This design was run with a modified .lib file in place of the original IHP SG13G2 PDK's. Gate delays, capacitances and power were changed (see the excerpt below), so these are not the results of the original IHP SG13G2. The PDK's .lef, .gds and wire RC files are unchanged.

File: src/rtl/nn_ctrl_pkg.sv
`default_nettype none
// ============================================================================
// Module : nn_ctrl_pkg
// Brief  : Shared types and defaults for the two-layer MAC sequencer.
// Rev    : 1.0  initial release
// ============================================================================
package nn_ctrl_pkg;

    typedef enum logic [3:0] {
        ST_IDLE   = 4'd0,
        ST_L1_CLR = 4'd1,
        ST_L1_MAC = 4'd2,
        ST_L1_WB  = 4'd3,
        ST_L2_CLR = 4'd4,
        ST_L2_MAC = 4'd5,
        ST_L2_WB  = 4'd6,
        ST_DONE   = 4'd7
    } state_t;

    localparam int DEF_N_IN  = 10;
    localparam int DEF_N_HID = 5;
    localparam int DEF_N_OUT = 3;
    localparam int L2_BASE   = DEF_N_IN * DEF_N_HID;

    // One clear cycle, n_in issues, then rom_lat+1 writeback cycles.
    function automatic int cycles_per_neuron(input int n_in, input int rom_lat);
        return n_in + rom_lat + 2;
    endfunction

endpackage
`default_nettype wire

File: src/rtl/nn_loop_cnt.sv
`default_nettype none
// ============================================================================
// Module : nn_loop_cnt
// Brief  : Loadable up-counter that holds at its terminal count.
// Rev    : 1.0  initial release
// ============================================================================
module nn_loop_cnt #(
    parameter int W = 4
) (
    input  logic         i_clk,
    input  logic         i_rst,
    input  logic         i_load,
    input  logic [W-1:0] i_load_val,
    input  logic         i_inc,
    input  logic [W-1:0] i_last,
    output logic [W-1:0] o_count,
    output logic         o_tc
);

    logic [W-1:0] r_count;

    always_ff @(posedge i_clk or posedge i_rst) begin
        if (i_rst) begin
            r_count <= '0;
        end else if (i_load) begin
            r_count <= i_load_val;
        end else if (i_inc && (r_count != i_last)) begin
            r_count <= r_count + W'(1);
        end
    end

    assign o_count = r_count;
    assign o_tc    = (r_count == i_last);

endmodule
`default_nettype wire

File: src/rtl/nn_layer_scheduler.sv
`default_nettype none
// ============================================================================
// Module : nn_layer_scheduler
// Brief  : Sequences one shared MAC through a two-layer network.
// Rev    : 1.0  initial release
// ============================================================================
module nn_layer_scheduler
    import nn_ctrl_pkg::*;
#(
    parameter int N_IN    = DEF_N_IN,
    parameter int N_HID   = DEF_N_HID,
    parameter int N_OUT   = DEF_N_OUT,
    parameter int AW      = 7,
    parameter int ROM_LAT = 1
) (
    input  logic          CLOCK_50,
    input  logic          rst,
    input  logic          start,
    input  logic          abort,
    output logic          busy,
    output logic          done,
    output logic [AW-1:0] rom_addr,
    output logic          op_layer,
    output logic [3:0]    op_idx,
    output logic          issue,
    output logic          mac_clr,
    output logic          mac_en,
    output logic          res_wr,
    output logic          res_layer,
    output logic [2:0]    res_idx,
    output logic [3:0]    state
);

    localparam logic [3:0] C_K_LAST_L1 = 4'(N_IN - 1);
    localparam logic [3:0] C_K_LAST_L2 = 4'(N_HID - 1);
    localparam logic [2:0] C_J_LAST_L1 = 3'(N_HID - 1);
    localparam logic [2:0] C_J_LAST_L2 = 3'(N_OUT - 1);
    localparam logic [1:0] C_D_LAST    = 2'(ROM_LAT);

    state_t        r_state;
    state_t        w_next;
    logic [AW-1:0] r_addr;
    logic          w_l2, w_abort;
    logic          w_issue, w_clr, w_wr, w_done, w_addr_clr;
    logic          w_k_load, w_k_inc, w_k_tc;
    logic          w_j_load, w_j_inc, w_j_tc;
    logic          w_d_load, w_d_inc, w_d_tc;
    logic [3:0]    w_k;
    logic [2:0]    w_j;
    logic [1:0]    w_unused_d_cnt;

    assign w_l2    = (r_state == ST_L2_CLR) || (r_state == ST_L2_MAC) || (r_state == ST_L2_WB);
    assign w_abort = abort && (r_state != ST_IDLE);

    nn_loop_cnt #(.W(4)) u_k_cnt (
        .i_clk(CLOCK_50), .i_rst(rst), .i_load(w_k_load), .i_load_val(4'd0),
        .i_inc(w_k_inc), .i_last(w_l2 ? C_K_LAST_L2 : C_K_LAST_L1),
        .o_count(w_k), .o_tc(w_k_tc)
    );

    nn_loop_cnt #(.W(3)) u_j_cnt (
        .i_clk(CLOCK_50), .i_rst(rst), .i_load(w_j_load), .i_load_val(3'd0),
        .i_inc(w_j_inc), .i_last(w_l2 ? C_J_LAST_L2 : C_J_LAST_L1),
        .o_count(w_j), .o_tc(w_j_tc)
    );

    // Drain counter: writeback waits for the last ROM read to reach the MAC.
    nn_loop_cnt #(.W(2)) u_d_cnt (
        .i_clk(CLOCK_50), .i_rst(rst), .i_load(w_d_load), .i_load_val(2'd0),
        .i_inc(w_d_inc), .i_last(C_D_LAST),
        .o_count(w_unused_d_cnt), .o_tc(w_d_tc)
    );

    always_ff @(posedge CLOCK_50 or posedge rst) begin
        if (rst) begin
            r_state <= ST_IDLE;
        end else begin
            r_state <= w_next;
        end
    end

    always_comb begin
        w_next     = r_state;
        w_issue    = 1'b0;
        w_clr      = 1'b0;
        w_wr       = 1'b0;
        w_done     = 1'b0;
        w_addr_clr = 1'b0;
        w_k_load   = 1'b0;
        w_k_inc    = 1'b0;
        w_j_load   = 1'b0;
        w_j_inc    = 1'b0;
        w_d_load   = 1'b0;
        w_d_inc    = 1'b0;
        case (r_state)
            ST_IDLE: begin
                if (start) begin
                    w_next     = ST_L1_CLR;
                    w_k_load   = 1'b1;
                    w_j_load   = 1'b1;
                    w_addr_clr = 1'b1;
                end
            end
            ST_L1_CLR, ST_L2_CLR: begin
                w_clr    = 1'b1;
                w_k_load = 1'b1;
                w_next   = w_l2 ? ST_L2_MAC : ST_L1_MAC;
            end
            ST_L1_MAC, ST_L2_MAC: begin
                w_issue = 1'b1;
                if (w_k_tc) begin
                    w_d_load = 1'b1;
                    w_next   = w_l2 ? ST_L2_WB : ST_L1_WB;
                end else begin
                    w_k_inc = 1'b1;
                end
            end
            ST_L1_WB, ST_L2_WB: begin
                if (w_d_tc) begin
                    w_wr = 1'b1;
                    if (w_j_tc) begin
                        w_j_load = 1'b1;
                        w_next   = w_l2 ? ST_DONE : ST_L2_CLR;
                    end else begin
                        w_j_inc = 1'b1;
                        w_next  = w_l2 ? ST_L2_CLR : ST_L1_CLR;
                    end
                end else begin
                    w_d_inc = 1'b1;
                end
            end
            ST_DONE: begin
                w_done = 1'b1;
                w_next = ST_IDLE;
            end
            default: w_next = ST_IDLE;
        endcase
        if (w_abort) begin
            w_next  = ST_IDLE;
            w_issue = 1'b0;
            w_wr    = 1'b0;
            w_done  = 1'b0;
        end
    end

    // Weight addresses run straight through both layers; only a new run rewinds them.
    always_ff @(posedge CLOCK_50 or posedge rst) begin
        if (rst) begin
            r_addr <= '0;
        end else if (w_addr_clr) begin
            r_addr <= '0;
        end else if (w_issue) begin
            r_addr <= r_addr + AW'(1);
        end
    end

    generate
        if (ROM_LAT == 1) begin : g_lat1
            logic r_pipe;
            always_ff @(posedge CLOCK_50 or posedge rst) begin
                if (rst) begin
                    r_pipe <= 1'b0;
                end else if (w_abort) begin
                    r_pipe <= 1'b0;
                end else begin
                    r_pipe <= w_issue;
                end
            end
            assign mac_en = r_pipe;
        end else begin : g_latn
            logic [ROM_LAT-1:0] r_pipe;
            always_ff @(posedge CLOCK_50 or posedge rst) begin
                if (rst) begin
                    r_pipe <= '0;
                end else if (w_abort) begin
                    r_pipe <= '0;
                end else begin
                    r_pipe <= {r_pipe[ROM_LAT-2:0], w_issue};
                end
            end
            assign mac_en = r_pipe[ROM_LAT-1];
        end
    endgenerate

    assign busy      = (r_state != ST_IDLE);
    assign done      = w_done;
    assign rom_addr  = r_addr;
    assign op_layer  = w_l2;
    assign op_idx    = w_k;
    assign issue     = w_issue;
    assign mac_clr   = w_clr;
    assign res_wr    = w_wr;
    assign res_layer = w_l2;
    assign res_idx   = w_j;
    assign state     = r_state;

endmodule
`default_nettype wire

File: config.mk
export PLATFORM = ihp-sg13g2
export DESIGN_NAME = nn_layer_scheduler
export DESIGN_NICKNAME = d
export VERILOG_FILES = /design/src/rtl/nn_ctrl_pkg.sv /design/src/rtl/nn_loop_cnt.sv /design/src/rtl/nn_layer_scheduler.sv
export SDC_FILE = /design/constraint.sdc
export NUM_CORES = 1
export LEC_CHECK = 0
export BUFFER_PORTS_ARGS = -buffer_cell sg13g2_buf_2
export CAP_MARGIN = 20
export CORE_AREA = 24 24 87 90
export CTS_CLUSTER_SIZE = 7
export DETAILED_ROUTE_END_ITERATION = 7
export DIE_AREA = 0 0 111 114
export LIB_FILES = /design/modified/sg13g2_stdcell_typ_1p20V_25C.lib
export PLACE_DENSITY = 0.91
export SLEW_MARGIN = 5
export SYNTH_ARGS = -nofsm -noshare
export SYNTH_HDL_FRONTEND = slang
export SYNTH_SLANG_ARGS = --single-unit
File: constraint.sdc
create_clock -name CLOCK_50 -period 3.7 [get_ports CLOCK_50]
set_clock_uncertainty 0.05 [all_clocks]
set_input_delay 0.555 -clock CLOCK_50 [delete_from_list [all_inputs] [get_ports CLOCK_50]]
set_output_delay 0.555 -clock CLOCK_50 [all_outputs]
set_load 0.02 [all_outputs]
File: ihp-sg13g2_excerpts/config.mk
# Some lines of ihp-sg13g2/config.mk
# The design's config.mk overrides what is set with ?=.
export DONT_USE_CELLS += \
sg13g2_lgcp_1 \
sg13g2_sighold \
sg13g2_slgcp_1 \
sg13g2_dfrbp_2
export CORE_MARGIN ?= 17.5
export PLACE_DENSITY ?= 0.65
export MIN_ROUTING_LAYER    ?= Metal2
export MAX_ROUTING_LAYER    ?= Metal5
File: ihp-sg13g2_excerpts/tech.lef
# Some lines of ihp-sg13g2/lef/sg13g2_tech.lef
LAYER Metal2
  TYPE ROUTING ;
  DIRECTION VERTICAL ;
  PITCH 0.48 ;
  WIDTH 0.20 ;
END Metal2
LAYER Metal3
  TYPE ROUTING ;
  DIRECTION HORIZONTAL ;
  PITCH 0.42 ;
  WIDTH 0.20 ;
END Metal3
LAYER Metal4
  TYPE ROUTING ;
  DIRECTION VERTICAL ;
  PITCH 0.48 ;
  WIDTH 0.20 ;
END Metal4
LAYER Metal5
  TYPE ROUTING ;
  DIRECTION HORIZONTAL ;
  PITCH 0.42 ;
  WIDTH 0.20 ;
END Metal5
# Some lines of ihp-sg13g2/lef/sg13g2_stdcell.lef
SITE CoreSite
  CLASS CORE ;
  SIZE 0.48 BY 3.78 ;
END CoreSite
File: ihp-sg13g2_excerpts/setRC.tcl
# Some lines of ihp-sg13g2/setRC.tcl
# Resistance in kohm and capacitance in pF, per um of wire. Final timing uses extracted values instead.
set_layer_rc -layer Metal2 -resistance 2.53519E-03 -capacitance 1.69121E-04
set_layer_rc -layer Metal3 -resistance 1.54329E-03 -capacitance 1.82832E-04
set_layer_rc -layer Metal4 -resistance 6.31424E-04 -capacitance 1.66454E-04
set_layer_rc -layer Metal5 -resistance 6.84051E-04 -capacitance 8.57431E-05
set_wire_rc -signal -resistance 2.07259E-03 -capacitance 1.73072E-04
set_wire_rc -clock -resistance 2.48603E-03 -capacitance 1.44812E-04
File: ihp-sg13g2_excerpts/modified/cells.lib
/* modified .lib: these are not the original PDK's values */
/* Excerpt of the modified library that the flow read. Cells: for some kinds of gate, the type with
   the most total area after synthesis of the first run. Some cells of the worst setup path after
   layout of the first run are included. Delay tables are given for some arcs of that path, cut to
   the rows and columns near its slews and loads. Where several tables fit an arc's edges, the
   slowest sets its delay; tables that set no delay on this path are left out. Further tables are
   examples, with their first few index points only. Everything else is left out. */
/* /design/modified/sg13g2_stdcell_typ_1p20V_25C.lib (modified) */
library (sg13g2_stdcell_typ_1p20V_25C) {
  delay_model : table_lookup;
  capacitive_load_unit (1,pf);
  leakage_power_unit : "1pW";
  time_unit : "1ns";
  voltage_unit : "1V";
  nom_voltage : 1.2;
  power_lut_template (POWER_7x7ds1) {
    variable_1 : input_transition_time;
    variable_2 : total_output_net_capacitance;
  }
  lu_table_template (TIMING_DELAY_7x7ds1) {
    variable_1 : input_net_transition;
    variable_2 : total_output_net_capacitance;
  }
  power_lut_template (passive_POWER_7x1ds1) {
    variable_1 : input_transition_time;
  }
  cell (sg13g2_a21oi_1) {
    area : 9.072;
    cell_leakage_power : 143.096;
    pin (Y) {
      direction : "output";
      function : "!((A1*A2)+B1)";
      max_capacitance : 0.3;
      timing () {
        related_pin : "B1";
        timing_sense : negative_unate;
        timing_type : combinational;
        when : "(A1 * !A2)";
        cell_rise (TIMING_DELAY_7x7ds1) {
          index_1 ("0.0186, 0.0966, 0.174");
          index_2 ("0.001, 0.0234");
          values ( \
            "0.048677, 0.19567", \
            "0.0786216, 0.234431", \
            "0.0968691, 0.271395" \
          );
        }
      }
    }
    pin (A1) {
      direction : "input";
      capacitance : 0.00274267;
    }
    pin (A2) {
      direction : "input";
      capacitance : 0.00277504;
    }
    pin (B1) {
      direction : "input";
      capacitance : 0.00261924;
    }
  }
  cell (sg13g2_and2_1) {
    area : 9.072;
    cell_leakage_power : 166.508;
    pin (X) {
      direction : "output";
      function : "(A*B)";
      max_capacitance : 0.3;
      timing () {
        related_pin : "A";
        timing_sense : positive_unate;
        timing_type : combinational;
        cell_rise (TIMING_DELAY_7x7ds1) {
          index_1 ("0.0186, 0.0966");
          index_2 ("0.001, 0.0234, 0.039");
          values ( \
            "0.08022, 0.163449, 0.21633", \
            "0.11917, 0.203576, 0.256365" \
          );
        }
      }
    }
    pin (A) {
      direction : "input";
      capacitance : 0.00251713;
    }
    pin (B) {
      direction : "input";
      capacitance : 0.00251076;
    }
  }
  cell (sg13g2_buf_1) {
    area : 7.2576;
    pin (X) {
      direction : "output";
      function : "A";
      max_capacitance : 0.3;
      timing () {
        related_pin : "A";
        timing_sense : positive_unate;
        timing_type : combinational;
        cell_rise (TIMING_DELAY_7x7ds1) {
          index_1 ("0.0966, 0.174, 0.3294");
          index_2 ("0.001, 0.0234, 0.039");
          values ( \
            "0.141886, 0.25518, 0.329816", \
            "0.177477, 0.292032, 0.366527", \
            "0.227273, 0.346624, 0.420978" \
          );
        }
      }
    }
    pin (A) {
      direction : "input";
      capacitance : 0.00196915;
    }
  }
  cell (sg13g2_buf_8) {
    area : 23.5872;
    cell_leakage_power : 658.056;
    pin (X) {
      direction : "output";
      function : "A";
      max_capacitance : 2.4;
    }
    pin (A) {
      direction : "input";
      capacitance : 0.00745223;
    }
  }
  cell (sg13g2_dfrbpq_1) {
    area : 48.9888;
    cell_leakage_power : 827.036;
    pin (Q) {
      direction : "output";
      function : "IQ";
      max_capacitance : 0.3;
      timing () {
        related_pin : "CLK";
        timing_sense : non_unate;
        timing_type : rising_edge;
        cell_rise (TIMING_DELAY_7x7ds1) {
          index_1 ("0.0186, 0.0966, 0.174");
          index_2 ("0.001, 0.0234");
          values ( \
            "0.301682, 0.427603", \
            "0.374194, 0.501225", \
            "0.423735, 0.550532" \
          );
        }
      }
    }
    pin (CLK) {
      direction : "input";
      capacitance : 0.00274198;
      internal_power () {
        rise_power (passive_POWER_7x1ds1) {
          index_1 ("0.0186, 0.0966, 0.174");
          values ( \
            "0.0138085, 0.0133256, 0.0133586" \
          );
        }
      }
    }
    pin (D) {
      direction : "input";
      capacitance : 0.00140542;
    }
    pin (RESET_B) {
      direction : "input";
      capacitance : 0.00503579;
    }
    ff (IQ,IQN) {
      clear : "RESET_B'";
      clocked_on : "CLK";
      next_state : "D";
    }
  }
  cell (sg13g2_inv_1) {
    area : 5.4432;
    cell_leakage_power : 97.0249;
    pin (Y) {
      direction : "output";
      function : "!(A)";
      max_capacitance : 0.3;
      timing () {
        related_pin : "A";
        timing_sense : negative_unate;
        timing_type : combinational;
        cell_rise (TIMING_DELAY_7x7ds1) {
          index_1 ("0.0186, 0.0966, 0.174");
          index_2 ("0.001, 0.0234");
          values ( \
            "0.034343, 0.141778", \
            "0.0665218, 0.212723", \
            "0.082597, 0.26892" \
          );
        }
      }
    }
    pin (A) {
      direction : "input";
      capacitance : 0.00203589;
    }
  }
  cell (sg13g2_mux2_1) {
    area : 18.144;
    cell_leakage_power : 285.753;
    pin (X) {
      direction : "output";
      function : "(!S*A0)+(S*A1)";
      max_capacitance : 0.3;
      timing () {
        related_pin : "A0";
        timing_sense : positive_unate;
        timing_type : combinational;
        cell_rise (TIMING_DELAY_7x7ds1) {
          index_1 ("0.0186, 0.0966");
          index_2 ("0.001, 0.0234");
          values ( \
            "0.141528, 0.268037", \
            "0.205147, 0.332252" \
          );
        }
      }
    }
    pin (A0) {
      direction : "input";
      capacitance : 0.00205761;
    }
    pin (A1) {
      direction : "input";
      capacitance : 0.00213461;
    }
    pin (S) {
      direction : "input";
      capacitance : 0.00373723;
    }
  }
  cell (sg13g2_nand2b_1) {
    area : 9.072;
    cell_leakage_power : 244.374;
    pin (Y) {
      direction : "output";
      function : "!(!A_N*B)";
      max_capacitance : 0.3;
      timing () {
        related_pin : "A_N";
        timing_sense : positive_unate;
        timing_type : combinational;
        cell_rise (TIMING_DELAY_7x7ds1) {
          index_1 ("0.0186, 0.0966");
          index_2 ("0.001, 0.0234, 0.039");
          values ( \
            "0.0687587, 0.155183, 0.212631", \
            "0.112782, 0.19996, 0.257655" \
          );
        }
      }
    }
    pin (A_N) {
      direction : "input";
      capacitance : 0.0015471;
    }
    pin (B) {
      direction : "input";
      capacitance : 0.00208751;
    }
  }
  cell (sg13g2_nor2_1) {
    area : 7.2576;
    cell_leakage_power : 86.2404;
    pin (Y) {
      direction : "output";
      function : "!(A+B)";
      max_capacitance : 0.3;
      timing () {
        related_pin : "A";
        timing_sense : negative_unate;
        timing_type : combinational;
        cell_rise (TIMING_DELAY_7x7ds1) {
          index_1 ("0.0186, 0.0966");
          index_2 ("0.001, 0.0234");
          values ( \
            "0.0469816, 0.193667", \
            "0.0734839, 0.228525" \
          );
        }
      }
      internal_power () {
        related_pin : "B";
        rise_power (POWER_7x7ds1) {
          index_1 ("0.0186, 0.0966");
          index_2 ("0.001, 0.0234");
          values ( \
            "0.00298437, 0.00354257", \
            "0.00287292, 0.00320416" \
          );
        }
      }
    }
    pin (A) {
      direction : "input";
      capacitance : 0.00215888;
    }
    pin (B) {
      direction : "input";
      capacitance : 0.00207253;
    }
  }
  cell (sg13g2_o21ai_1) {
    area : 9.072;
    cell_leakage_power : 144.37;
    pin (Y) {
      direction : "output";
      function : "!((A1+A2)*B1)";
      max_capacitance : 0.3;
      timing () {
        related_pin : "A1";
        timing_sense : negative_unate;
        timing_type : combinational;
        cell_rise (TIMING_DELAY_7x7ds1) {
          index_1 ("0.0186, 0.0966");
          index_2 ("0.001, 0.0234");
          values ( \
            "0.0701836, 0.234808", \
            "0.100116, 0.268834" \
          );
        }
      }
    }
    pin (A1) {
      direction : "input";
      capacitance : 0.00232637;
    }
    pin (A2) {
      direction : "input";
      capacitance : 0.00230501;
    }
    pin (B1) {
      direction : "input";
      capacitance : 0.00221464;
    }
  }
  cell (sg13g2_or2_1) {
    area : 9.072;
    pin (X) {
      direction : "output";
      function : "(A+B)";
      max_capacitance : 0.3;
      timing () {
        related_pin : "A";
        timing_sense : positive_unate;
        timing_type : combinational;
        cell_fall (TIMING_DELAY_7x7ds1) {
          index_1 ("0.0186, 0.0966, 0.174");
          index_2 ("0.001, 0.0234, 0.039");
          values ( \
            "0.145583, 0.24708, 0.303644", \
            "0.191678, 0.294466, 0.35108", \
            "0.223874, 0.329304, 0.386353" \
          );
        }
      }
    }
    pin (A) {
      direction : "input";
      capacitance : 0.00190094;
    }
    pin (B) {
      direction : "input";
      capacitance : 0.00176878;
    }
  }
  cell (sg13g2_or4_1) {
    area : 14.5152;
    cell_leakage_power : 157.618;
    pin (X) {
      direction : "output";
      function : "(A+B+C+D)";
      max_capacitance : 0.3;
    }
    pin (A) {
      direction : "input";
      capacitance : 0.00199264;
    }
    pin (B) {
      direction : "input";
      capacitance : 0.00192281;
    }
    pin (C) {
      direction : "input";
      capacitance : 0.00189758;
    }
    pin (D) {
      direction : "input";
      capacitance : 0.00183436;
    }
  }
  cell (sg13g2_tielo) {
    area : 7.2576;
    cell_leakage_power : 53.7986;
    pin (L_LO) {
      direction : "output";
      function : "0";
    }
  }
  cell (sg13g2_xnor2_1) {
    area : 14.5152;
    cell_leakage_power : 342.79;
    pin (Y) {
      direction : "output";
      function : "!(A^B)";
      max_capacitance : 0.3;
      timing () {
        related_pin : "B";
        timing_sense : non_unate;
        timing_type : combinational;
        cell_fall (TIMING_DELAY_7x7ds1) {
          index_1 ("0.174, 0.3294");
          index_2 ("0.001, 0.0234");
          values ( \
            "0.087489, 0.214916", \
            "0.108887, 0.26883" \
          );
        }
      }
      internal_power () {
        related_pin : "B";
        rise_power (POWER_7x7ds1) {
          index_1 ("0.0186, 0.0966");
          index_2 ("0.001, 0.0234, 0.039");
          values ( \
            "0.0136025, 0.0135459, 0.0132373", \
            "0.0130259, 0.0132955, 0.0132299" \
          );
        }
      }
    }
    pin (A) {
      direction : "input";
      capacitance : 0.00382282;
    }
    pin (B) {
      direction : "input";
      capacitance : 0.00346005;
    }
  }
}
Results with the modified .lib:
The excerpt's cells in the synthesized netlist of the first run --
Cells by type:
- dfrbpq_1 | count 20, area 979.8 um2
- nor2_1 | count 26, area 188.7 um2
- xnor2_1 | count 9, area 130.6 um2
- a21oi_1 | count 8, area 72.6 um2
- nand2b_1 | count 8, area 72.6 um2
- o21ai_1 | count 8, area 72.6 um2
- inv_1 | count 11, area 59.9 um2
- mux2_1 | count 2, area 36.3 um2
- or4_1 | count 2, area 29.0 um2
- and2_1 | count 3, area 27.2 um2
- or2_1 | count 3, area 27.2 um2
- buf_8 | count 1, area 23.6 um2
- buf_1 | count 3, area 21.8 um2
- tielo | count 1, area 7.3 um2
- other types (16) | count 47, area 475.2 um2
- all cells | count 152, area 2224.3 um2

Cell delays on the worst setup path of the routed design of the first run --
Loads are pin plus wire capacitance. Wire resistance can move a delay away from a plain table lookup.
Start of the path: kind reg-to-output, clock arrival at the launching flip-flop 0.3558 ns
Arcs:
- dfrbpq_1 | timing arc CLK->Q, transitions rise->rise, wire delay to the input 0.0000 ns, input transition 0.1068 ns, load 0.0124 pF, cell delay 0.4450 ns, arrival at the output 0.8008 ns
- buf_1 | timing arc A->X, transitions rise->rise, wire delay to the input 0.0001 ns, input transition 0.1140 ns, load 0.0198 pF, cell delay 0.2451 ns, arrival at the output 1.0460 ns
- buf_1 | timing arc A->X, transitions rise->rise, wire delay to the input 0.0003 ns, input transition 0.1522 ns, load 0.0274 pF, cell delay 0.3008 ns, arrival at the output 1.3472 ns
- xnor2_1 | timing arc B->Y, transitions rise->fall, wire delay to the input 0.0003 ns, input transition 0.2023 ns, load 0.0109 pF, cell delay 0.1500 ns, arrival at the output 1.4975 ns
- or2_1 | timing arc A->X, transitions fall->fall, wire delay to the input 0.0000 ns, input transition 0.1038 ns, load 0.0085 pF, cell delay 0.2292 ns, arrival at the output 1.7267 ns
- a21oi_1 | timing arc B1->Y, transitions fall->rise, wire delay to the input 0.0000 ns, input transition 0.0747 ns, load 0.0047 pF, cell delay 0.0955 ns, arrival at the output 1.8222 ns
- buf_2 | timing arc A->X, transitions rise->rise, wire delay to the input 0.0001 ns, input transition 0.0795 ns, load 0.0226 pF, cell delay 0.2028 ns, arrival at the output 2.0251 ns
End of the path: data arrival time 2.0254 ns, required time 3.0950 ns, setup slack 1.0696 ns

Results with the modified .lib:
==> results of run 1 <==
## state kept, by name, summed over array words and instances (netlist names)
name	flops
mac_en	1
state	3
u_d_cnt.o_count	2
u_j_cnt.o_count	3
rom_addr	7
u_k_cnt.o_count	4
## how the worst min path moves through the flow
stage                       startpoint                 end  slack, ns
finish                           abort              mac_en       0.41
detailed placement         rom_addr[6]         rom_addr[6]       0.47
global route                     abort              mac_en       0.37
global placement           rom_addr[6]         rom_addr[6]       0.45
CTS                              abort              mac_en       0.40
floorplan           u_d_cnt.o_count[1]  u_d_cnt.o_count[1]       0.46
## per-stage QoR
stage | hold WS (ns) | utilization
CTS | 0.4032 | 0.6622
detailed placement | 0.4672 | 0.6503
finish | 0.4119 | 0.6622
global placement | 0.4502 | 0.6503
floorplan | 0.4567 | -
global route | 0.3696 | 0.6622
## cells by family after synthesis
logic type                count (synthesis)  share of synthesized area
xor gates and xnor gates                 12                    0.07831
AOI/OAI and AO/OA                        22                    0.09782
other                                     1                   0.003263
DFF                                      20                     0.4405
buffers and inverters                    20                    0.07015
and+or+nand+nor                          75                     0.2937
muxes                                     2                    0.01631
## power groups by stage
stage / Combinational (mW) / Clock, mW / Sequential (mW)
after floorplan: 0.185 / 0 / 0.466
after global placement: 0.271 / 0 / 0.451
after detailed placement: 0.275 / 0 / 0.453
after CTS: 0.277 / 0.0840 / 0.443
after global routing: 0.303 / 0.0931 / 0.447
final: 0.277 / 0.0814 / 0.442
## routing by layer
layer | global-route usage | vias up | routed length [um]
Metal2 | 0.1219 | 510 | 2238
Metal4 | 0.001928 | 0 | 197
Metal1 | - | 588 | -
Metal5 | 0 | - | 0
Metal3 | 0.07758 | 43 | 1891
## Yosys cell counts
master,instances,area (um^2)
mux2_1,2,36.29
buf_8,1,23.59
inv_1,11,59.88
tielo,1,7.258
nand4_1,2,21.77
a221oi_1,2,29.03
xor2_1,3,43.55
or4_1,2,29.03
a22oi_1,4,43.39
nand3_1,4,36.29
nand2_1,9,65.32
a21oi_1,8,72.58
nand2b_1,8,72.58
inv_2,1,7.258
buf_2,2,18.14
dfrbpq_1,20,979.8
nand3b_1,2,25.40
and3_1,2,25.40
o21ai_1,8,72.58
and2_1,3,27.22
or2_1,3,27.22
and4_1,1,14.52
inv_4,1,10.89
buf_4,1,14.52
nor2b_1,4,36.29
xnor2_1,9,130.6
buf_1,3,21.77
nor2_1,26,188.7
nor3_1,8,72.58
nor4_1,1,10.89
## layout make-up
type,count,area (um^2),area share
Multi-Input combinational cell,111,1081,0.4294
Sequential cell,20,979.8,0.3890
Timing Repair Buffer,38,326.6,0.1297
Inverter,13,78.02,0.03098
Clock buffer,5,45.36,0.01801
Tie cell,1,7.258,0.002882
==> results.cfg, run 1 <==
[cells_and_area]
layout_commonest_cell = buf_2
final_cells = 188
final_cell_mix = buf_2, nor2_1, dfrbpq_1
n_antenna_cell = 0
fillers = 193
num-nets-final = 194
fin_area_um2 = 2518
drive_above_1_share = 0.1862
area_growth_syn_to_layout_pct = 13.21

[synthesis]
yosys_warnings = 1
syn_area_um2 = 2224
ys_ff_latch = 20
ys_types = 30
syn_inst = 152
synth_area_per_cell_um2 = 14.63
ys_seq_area_frac = 0.4405
synth_fp_nets = 156

[floorplan]
chipWidth_um = 111
ioPinCount = 30
rows = 16
die_h_um = 114
nWellTaps = 0
core-area_um2 = 3803
dieArea_um2 = 12650
initial_utilization = 0.5849

[clock_network]
htreeDepth = 2
clk_latency_ns = 0.36
clockBufferDepth = 2
hold_buffers = 0
path_clk_slew_ns = 0.11
cts-root-buf = buf_2
cts_tree = built
postCtsSetupBuffers = 0
cts-resized-gates = 0
numCtsBuffers = 5
cts.sinks = 20

[placement]
dp_hpwl_mm = 3.452
post_dp_cell_area_um2 = 2473
gp_congestion = 0.5230
port_buffers = 28
place_ws_ns = 1.581
place_inst = 183

[global_route]
antenna_found_initial = 0
grt_first_pass_wirelength_mm = 6.753
grt_pass1_vias = 1138
globalRouteOverflowTotal = 0
grt_max_degree = 9
grt_usage = 0.04881

[power_and_ir_drop]
p_sw_frac = 0.2480
ir_drop_mv = 3.056
combPwrFrac = 0.346
powerDensity_nw_per_um2 = 318.0
p_switching_uw = 198.7
intPower_uw = 602.1
seq_power_share = 0.553
p_total_uw = 800.9
p_leak_nw = 98.15
clkPwrFrac = 0.102

[critical_path]
path_depth = 6
critPathLaunch = state[0]
r2r_start = state[0]
cp_common_cell = buf_1
cpPeakStageDelay_ns = 0.45
startpoint_type = flip-flop
required_ns = 3.09
criticalPathCategory = flip-flop to output pin
crit_end = res_wr
worst_r2r_endpoint = state[0]
arrival_ns = 2.03
r2r_slack_ns = 1.69
rr_worst_depth = 7
cp_max_fo = 7
critPathTopFamily = buffers and inverters
cp-end-kind = output pin
path_cells = buf_1 > buf_1 > xnor2_1 > or2_1 > a21oi_1 > buf_2
crit_slowest_cell = dfrbpq_1
path_buf_inv = 3

[timing]
maxSlewHeadroom = 0.8901
drv_fanout = 0
drv_slew = 0
setup_violations = 0
hold_viol = 0
post-route-period-util = 0.7109
fin_ws_ns = 1.070
rsz0062_at_grt = false
min_period_ns = 2.630
fmax_ghz = 0.3802
tightest_slew_ns = 0.2756
tns_ns = 0

[drt]
wl_mm = 4.327
routed_via_density = 6.069
drtIter0Drc = 67
dr.pass1.iters = 4
avgRoutedWirePerCell_um = 23.02
drc = 0
antenna_left = 0
dr_total_vias = 1141

[outcome]
outcome = completed

[min_path]
hold_class = input pin to flip-flop
hold_depth = 2

[run]
max-cap-violations = 0
No activity file was read; power rests on OpenSTA's default activity.
==> run 2, diff against run 1 <==
- CORE_AREA: 24 24 87 90 -> 24 24 90 93
- DIE_AREA: 0 0 111 114 -> 0 0 114 117
- PLACE_DENSITY: 0.91 -> 0.84
- clock period: 3.7 -> 2.7 ns (I/O delays scaled with it)
Results with the modified .lib:
==> results.cfg, run 2 (synthesis results as in run 1) <==
[timing]
tns_ns = 0
fin_ws_ns = 0.2645
tightest_slew_ns = 0.3371
hold_viol = 0
rsz0062_at_grt = false
fmax_ghz = 0.4106
drv_fanout = 0
min_period_ns = 2.436
holdWs_ns = 0.3228
maxSlewHeadroom = 0.8656
setup_violations = 0
post-route-period-util = 0.9020
drv_slew = 0

[power_and_ir_drop]
p_leak_nw = 124.3
p_switching_uw = 274.1
seq_power_share = 0.556
combPwrFrac = 0.344
ir_drop_mv = 2.212
p_sw_frac = 0.2490
clkPwrFrac = 0.100
powerDensity_nw_per_um2 = 437.6
p_total_mw = 1.101
intPower_uw = 826.3

[critical_path]
startpoint_type = flip-flop
cp-end-kind = output pin
arrival_ns = 1.98
critPathTopFamily = buffers and inverters
criticalPathCategory = flip-flop to output pin
r2r_start = state[2]
crit_slowest_cell = dfrbpq_1
path_depth = 5
required_ns = 2.25
cpPeakStageDelay_ns = 0.50
r2r_slack_ns = 0.73
critPathLaunch = state[1]
cp_max_fo = 8
rr_worst_depth = 6
path_buf_inv = 2
path_cells = buf_1 > nor2b_1 > a22oi_1 > nor2_1 > buf_2

[clock_network]
path_clk_slew_ns = 0.09
numCtsBuffers = 5
cts_tree = built
cts.sinks = 20
hold_buffers = 0
clk_latency_ns = 0.36
clockBufferDepth = 2
cts-root-buf = buf_2
htreeDepth = 2

[placement]
place_ws_ns = 0.6391
gp_congestion = 0.4909
port_buffers = 28
post_dp_cell_area_um2 = 2466
dp_hpwl_mm = 3.549

[floorplan]
initial_utilization = 0.5264
dieArea_um2 = 13340
nWellTaps = 0
core-area_um2 = 4226
chipWidth_um = 114
die_h_um = 117
rows = 17
ioPinCount = 30

[cells_and_area]
layout_commonest_cell = buf_2
fillers = 223
area_growth_syn_to_layout_pct = 13.05
final_cell_mix = buf_2, nor2_1, dfrbpq_1
largest_register_ffs = 7
multi_input_area_um2 = 1081
num-nets-final = 193
fin_area_um2 = 2515
drive_above_1_share = 0.1979
n_antenna_cell = 0
register_area_um2 = 981.6

[drt]
antenna_left = 0
routed_via_density = 6.027
wl_mm = 4.371
avgRoutedWirePerCell_um = 23.37
dr_total_vias = 1127
drc = 0
dr.pass1.iters = 4
drtIter0Drc = 110

[global_route]
grt_first_pass_wirelength_mm = 6.854
grt_usage = 0.04717
antenna_found_initial = 0
grt_max_degree = 9
grt_pass1_vias = 1107
globalRouteOverflowTotal = 0

[min_path]
hold_class = input pin to flip-flop
hold_depth = 4
holdCritStartpoint = abort

[run]
max-cap-violations = 0

[outcome]
outcome = completed
==> run 2: tightest hold or removal path: cells and delay by family <==
kind                   cells  cell delay [ns]
AND/OR/NAND/NOR            2             0.08
XOR/XNOR                   1             0.07
buffers and inverters      1             0.10
==> run 2: layout make-up <==
type                    count  area share
clock buffers               5     0.01804
inverters                  13     0.03102
multi-input cells         111      0.4300
flip-flops and latches     20      0.3903
tie cells                   1    0.002886
repair buffers             37      0.1277
==> run 2: per-stage QoR <==
step,instances,utilization
2_1_floorplan,152,-
3_3_place_gp,182,0.5835
3_5_place_dp,182,0.5835
4_1_cts,187,0.5942
5_1_grt,187,0.5951
6_report,187,0.5951
==> run 2: worst paths after layout <==
check                                endpoint
setup / recovery                        issue
hold / removal                    rom_addr[1]
setup reg to reg           u_k_cnt.o_count[1]
hold reg to reg                   rom_addr[6]
max in group asynchronous            state[2]
min in group asynchronous         rom_addr[0]
==> run 2: timing repair <==
| item | 4_1_cts | 5_1_grt |
|---|---|---|
| setup buffers | 0 | 0 |
| setup endpoints to repair | 0 | 1 |
| gates resized for setup | 0 | 2 |
| endpoints found under the hold margin | 0 | 0 |
==> run 2: layer usage <==
metal,wire length (um),global-route usage
Metal5,0,0
Metal4,162,0.0003458
Metal3,2068,0.07731
Metal2,2140,0.1145
==> run 2: power by group through the flow <==
stage / clock network, mW / registers (mW) / logic (mW)
after floorplan: 0 / 0.638 / 0.253
after global placement: 0 / 0.619 / 0.370
after detailed placement: 0 / 0.625 / 0.378
after CTS: 0.113 / 0.610 / 0.380
after global routing: 0.123 / 0.618 / 0.415
final: 0.110 / 0.612 / 0.379
==> run 3, diff against run 2 <==
- ABC_AREA: not set -> 1
- CORE_AREA: 24 24 90 93 -> 24 24 89 92
- DIE_AREA: 0 0 114 117 -> 0 0 113 116
- PLACE_DENSITY: 0.84 -> 0.76
Results with the modified .lib:
==> results.cfg, run 3 <==
[outcome]
outcome = completed

[clock_network]
clk_latency_ns = 0.35
hold_buffers = 0
cts-root-buf = buf_2
cts.sinks = 20
cts_tree = built
cts-resized-gates = 0
clockBufferDepth = 2
numCtsBuffers = 5
postCtsSetupBuffers = 0
htreeDepth = 2
path_clk_slew_ns = 0.11

[critical_path]
required_ns = 2.25
cp-end-kind = output pin
criticalPathCategory = flip-flop to output pin
startpoint_type = flip-flop
arrival_ns = 1.80
cp_max_fo = 7

[cells_and_area]
final_cell_mix = buf_2, nor2_1, inv_1
layout_commonest_cell = buf_2
area_growth_syn_to_layout_pct = 14.30
fin_area_um2 = 2451
n_antenna_cell = 0
largest_register_ffs = 7
final_cells = 192
drive_above_1_share = 0.2760
utilization = 0.5887
num-nets-final = 198

[synthesis]
syn_inst = 158
ys_types = 22
yosys.area_share.simple = 0.3520
ys_ff_latch = 20
ys_seq_area_frac = 0.4569
synth_fp_nets = 162
synthXorXnorAreaFrac = 0.01354
synth_comb_area_leader = simple AND/OR/NAND/NOR gates
synth_area_per_cell_um2 = 13.57
synth_most_common_cell = nor2_1
yosys-top-cells-area = dfrbpq_1, nor2_1, nor3_1
synth_area_leader_cell = dfrbpq_1
yosysTopAreaCellShare = 0.4569
synth_common_cells = nor2_1, inv_1, dfrbpq_1, nand2_1
syn_area_um2 = 2145
synth_compound_area_frac = 0.09474
synth_flop_cell = dfrbpq_1
synthMuxAreaShare = 0
yosys_warnings = 1

[timing]
setup_violations = 0
drv_slew = 0
hold_viol = 0
min_period_ns = 2.252
tns_ns = 0
maxSlewHeadroom = 0.8263
fin_ws_ns = 0.4479
holdWs_ns = 0.3449
drv_fanout = 0
tightest_slew_ns = 0.4355
fmax_ghz = 0.4440
post-route-period-util = 0.8341
rsz0062_at_grt = false

[drt]
dr.pass1.iters = 4
antenna_left = 0
avgRoutedWirePerCell_um = 23.71
dr_total_vias = 1144
drtIter0Drc = 116
drc = 0
wl_mm = 4.553
routed_via_density = 5.958

[placement]
post_dp_cell_area_um2 = 2406
place_ws_ns = 0.9313
port_buffers = 28
gp_congestion = 0.5056
dp_hpwl_mm = 3.661
place_inst = 187

[power_and_ir_drop]
seq_power_share = 0.548
combPwrFrac = 0.354
ir_drop_mv = 2.911
p_sw_frac = 0.2712
clkPwrFrac = 0.098
p_leak_nw = 117.6
p_total_mw = 1.190
p_switching_uw = 322.8
powerDensity_nw_per_um2 = 485.5
intPower_uw = 867.2

[floorplan]
dieArea_um2 = 13110
nWellTaps = 0
initial_utilization = 0.5150
ioPinCount = 30
chipWidth_um = 113
rows = 17
die_h_um = 116
core-area_um2 = 4164

[global_route]
grt_max_degree = 9
antenna_found_initial = 0
grt_usage = 0.05085
globalRouteOverflowTotal = 0
grt_pass1_vias = 1116
grt_first_pass_wirelength_mm = 7.272

[run]
max-cap-violations = 0

[min_path]
hold_class = input pin to flip-flop
-- run 3: cells by family (layout without fill, tap and decap cells) --
group,after synthesis,after routing
AOI/OAI and AO/OA,21,21
and+or+nand+nor,86,86
buffers and inverters,28,62
other,1,1
xor gates and xnor gates,2,2
DFF,20,20
-- run 3: layer usage --
layer / part of all wire / up-vias / track usage / wire length, um
Metal4: 0.037 / 0 / 0 / 167
Metal1: - / 589 / - / -
Metal2: 0.55 / 515 / 0.1357 / 2512
Metal5: 0 / - / 0 / 0
Metal3: 0.41 / 40 / 0.07363 / 1873
-- run 3: path summary, 6_finish.rpt --
| path | from | endpoint | slack, ns | depth (start not counted) |
|---|---|---|---|---|
| worst min-delay path | abort | state[2] | 0.34 | 4 |
| min in group asynchronous | rst | u_j_cnt.o_count[0] | 0.57 | 2 |
| worst max-delay path | state[1] | res_wr | 0.45 | 7 |
| max in group asynchronous | rst | u_k_cnt.o_count[3] | 1.36 | 3 |
| worst max register to register | state[1] | u_k_cnt.o_count[3] | 0.91 | 6 |
| worst min register to register | u_k_cnt.o_count[2] | u_k_cnt.o_count[2] | 0.51 | 2 |
-- run 3: area by class of cell --
class	count	area (um^2)
timing repair buffer	31	275.8
tie	1	7.258
sequential	20	979.8
multi-input combinational	109	987.0
fill	258	1713
inverter	26	156.0
clock buffer	5	45.36
-- run 3: power by group through the flow --
| stage | registers, mW | clock network (mW) | logic (mW) |
|---|---|---|---|
| 6_report | 0.652 | 0.117 | 0.421 |
| 4_1_cts | 0.652 | 0.119 | 0.422 |
| 3_5_place_dp | 0.668 | 0 | 0.420 |
| 5_1_grt | 0.660 | 0.129 | 0.469 |
| 2_1_floorplan | 0.690 | 0 | 0.246 |
| 3_3_place_gp | 0.662 | 0 | 0.410 |
-- run 3: worst max-delay path, cell delays in order (launching register included) --
cell and delay [ns]:
dfrbpq_1 0.54, nand2_1 0.19, nor2_1 0.11, nor2_2 0.10, inv_1 0.09, nand2_1 0.13, nor2_1 0.09, buf_2 0.20
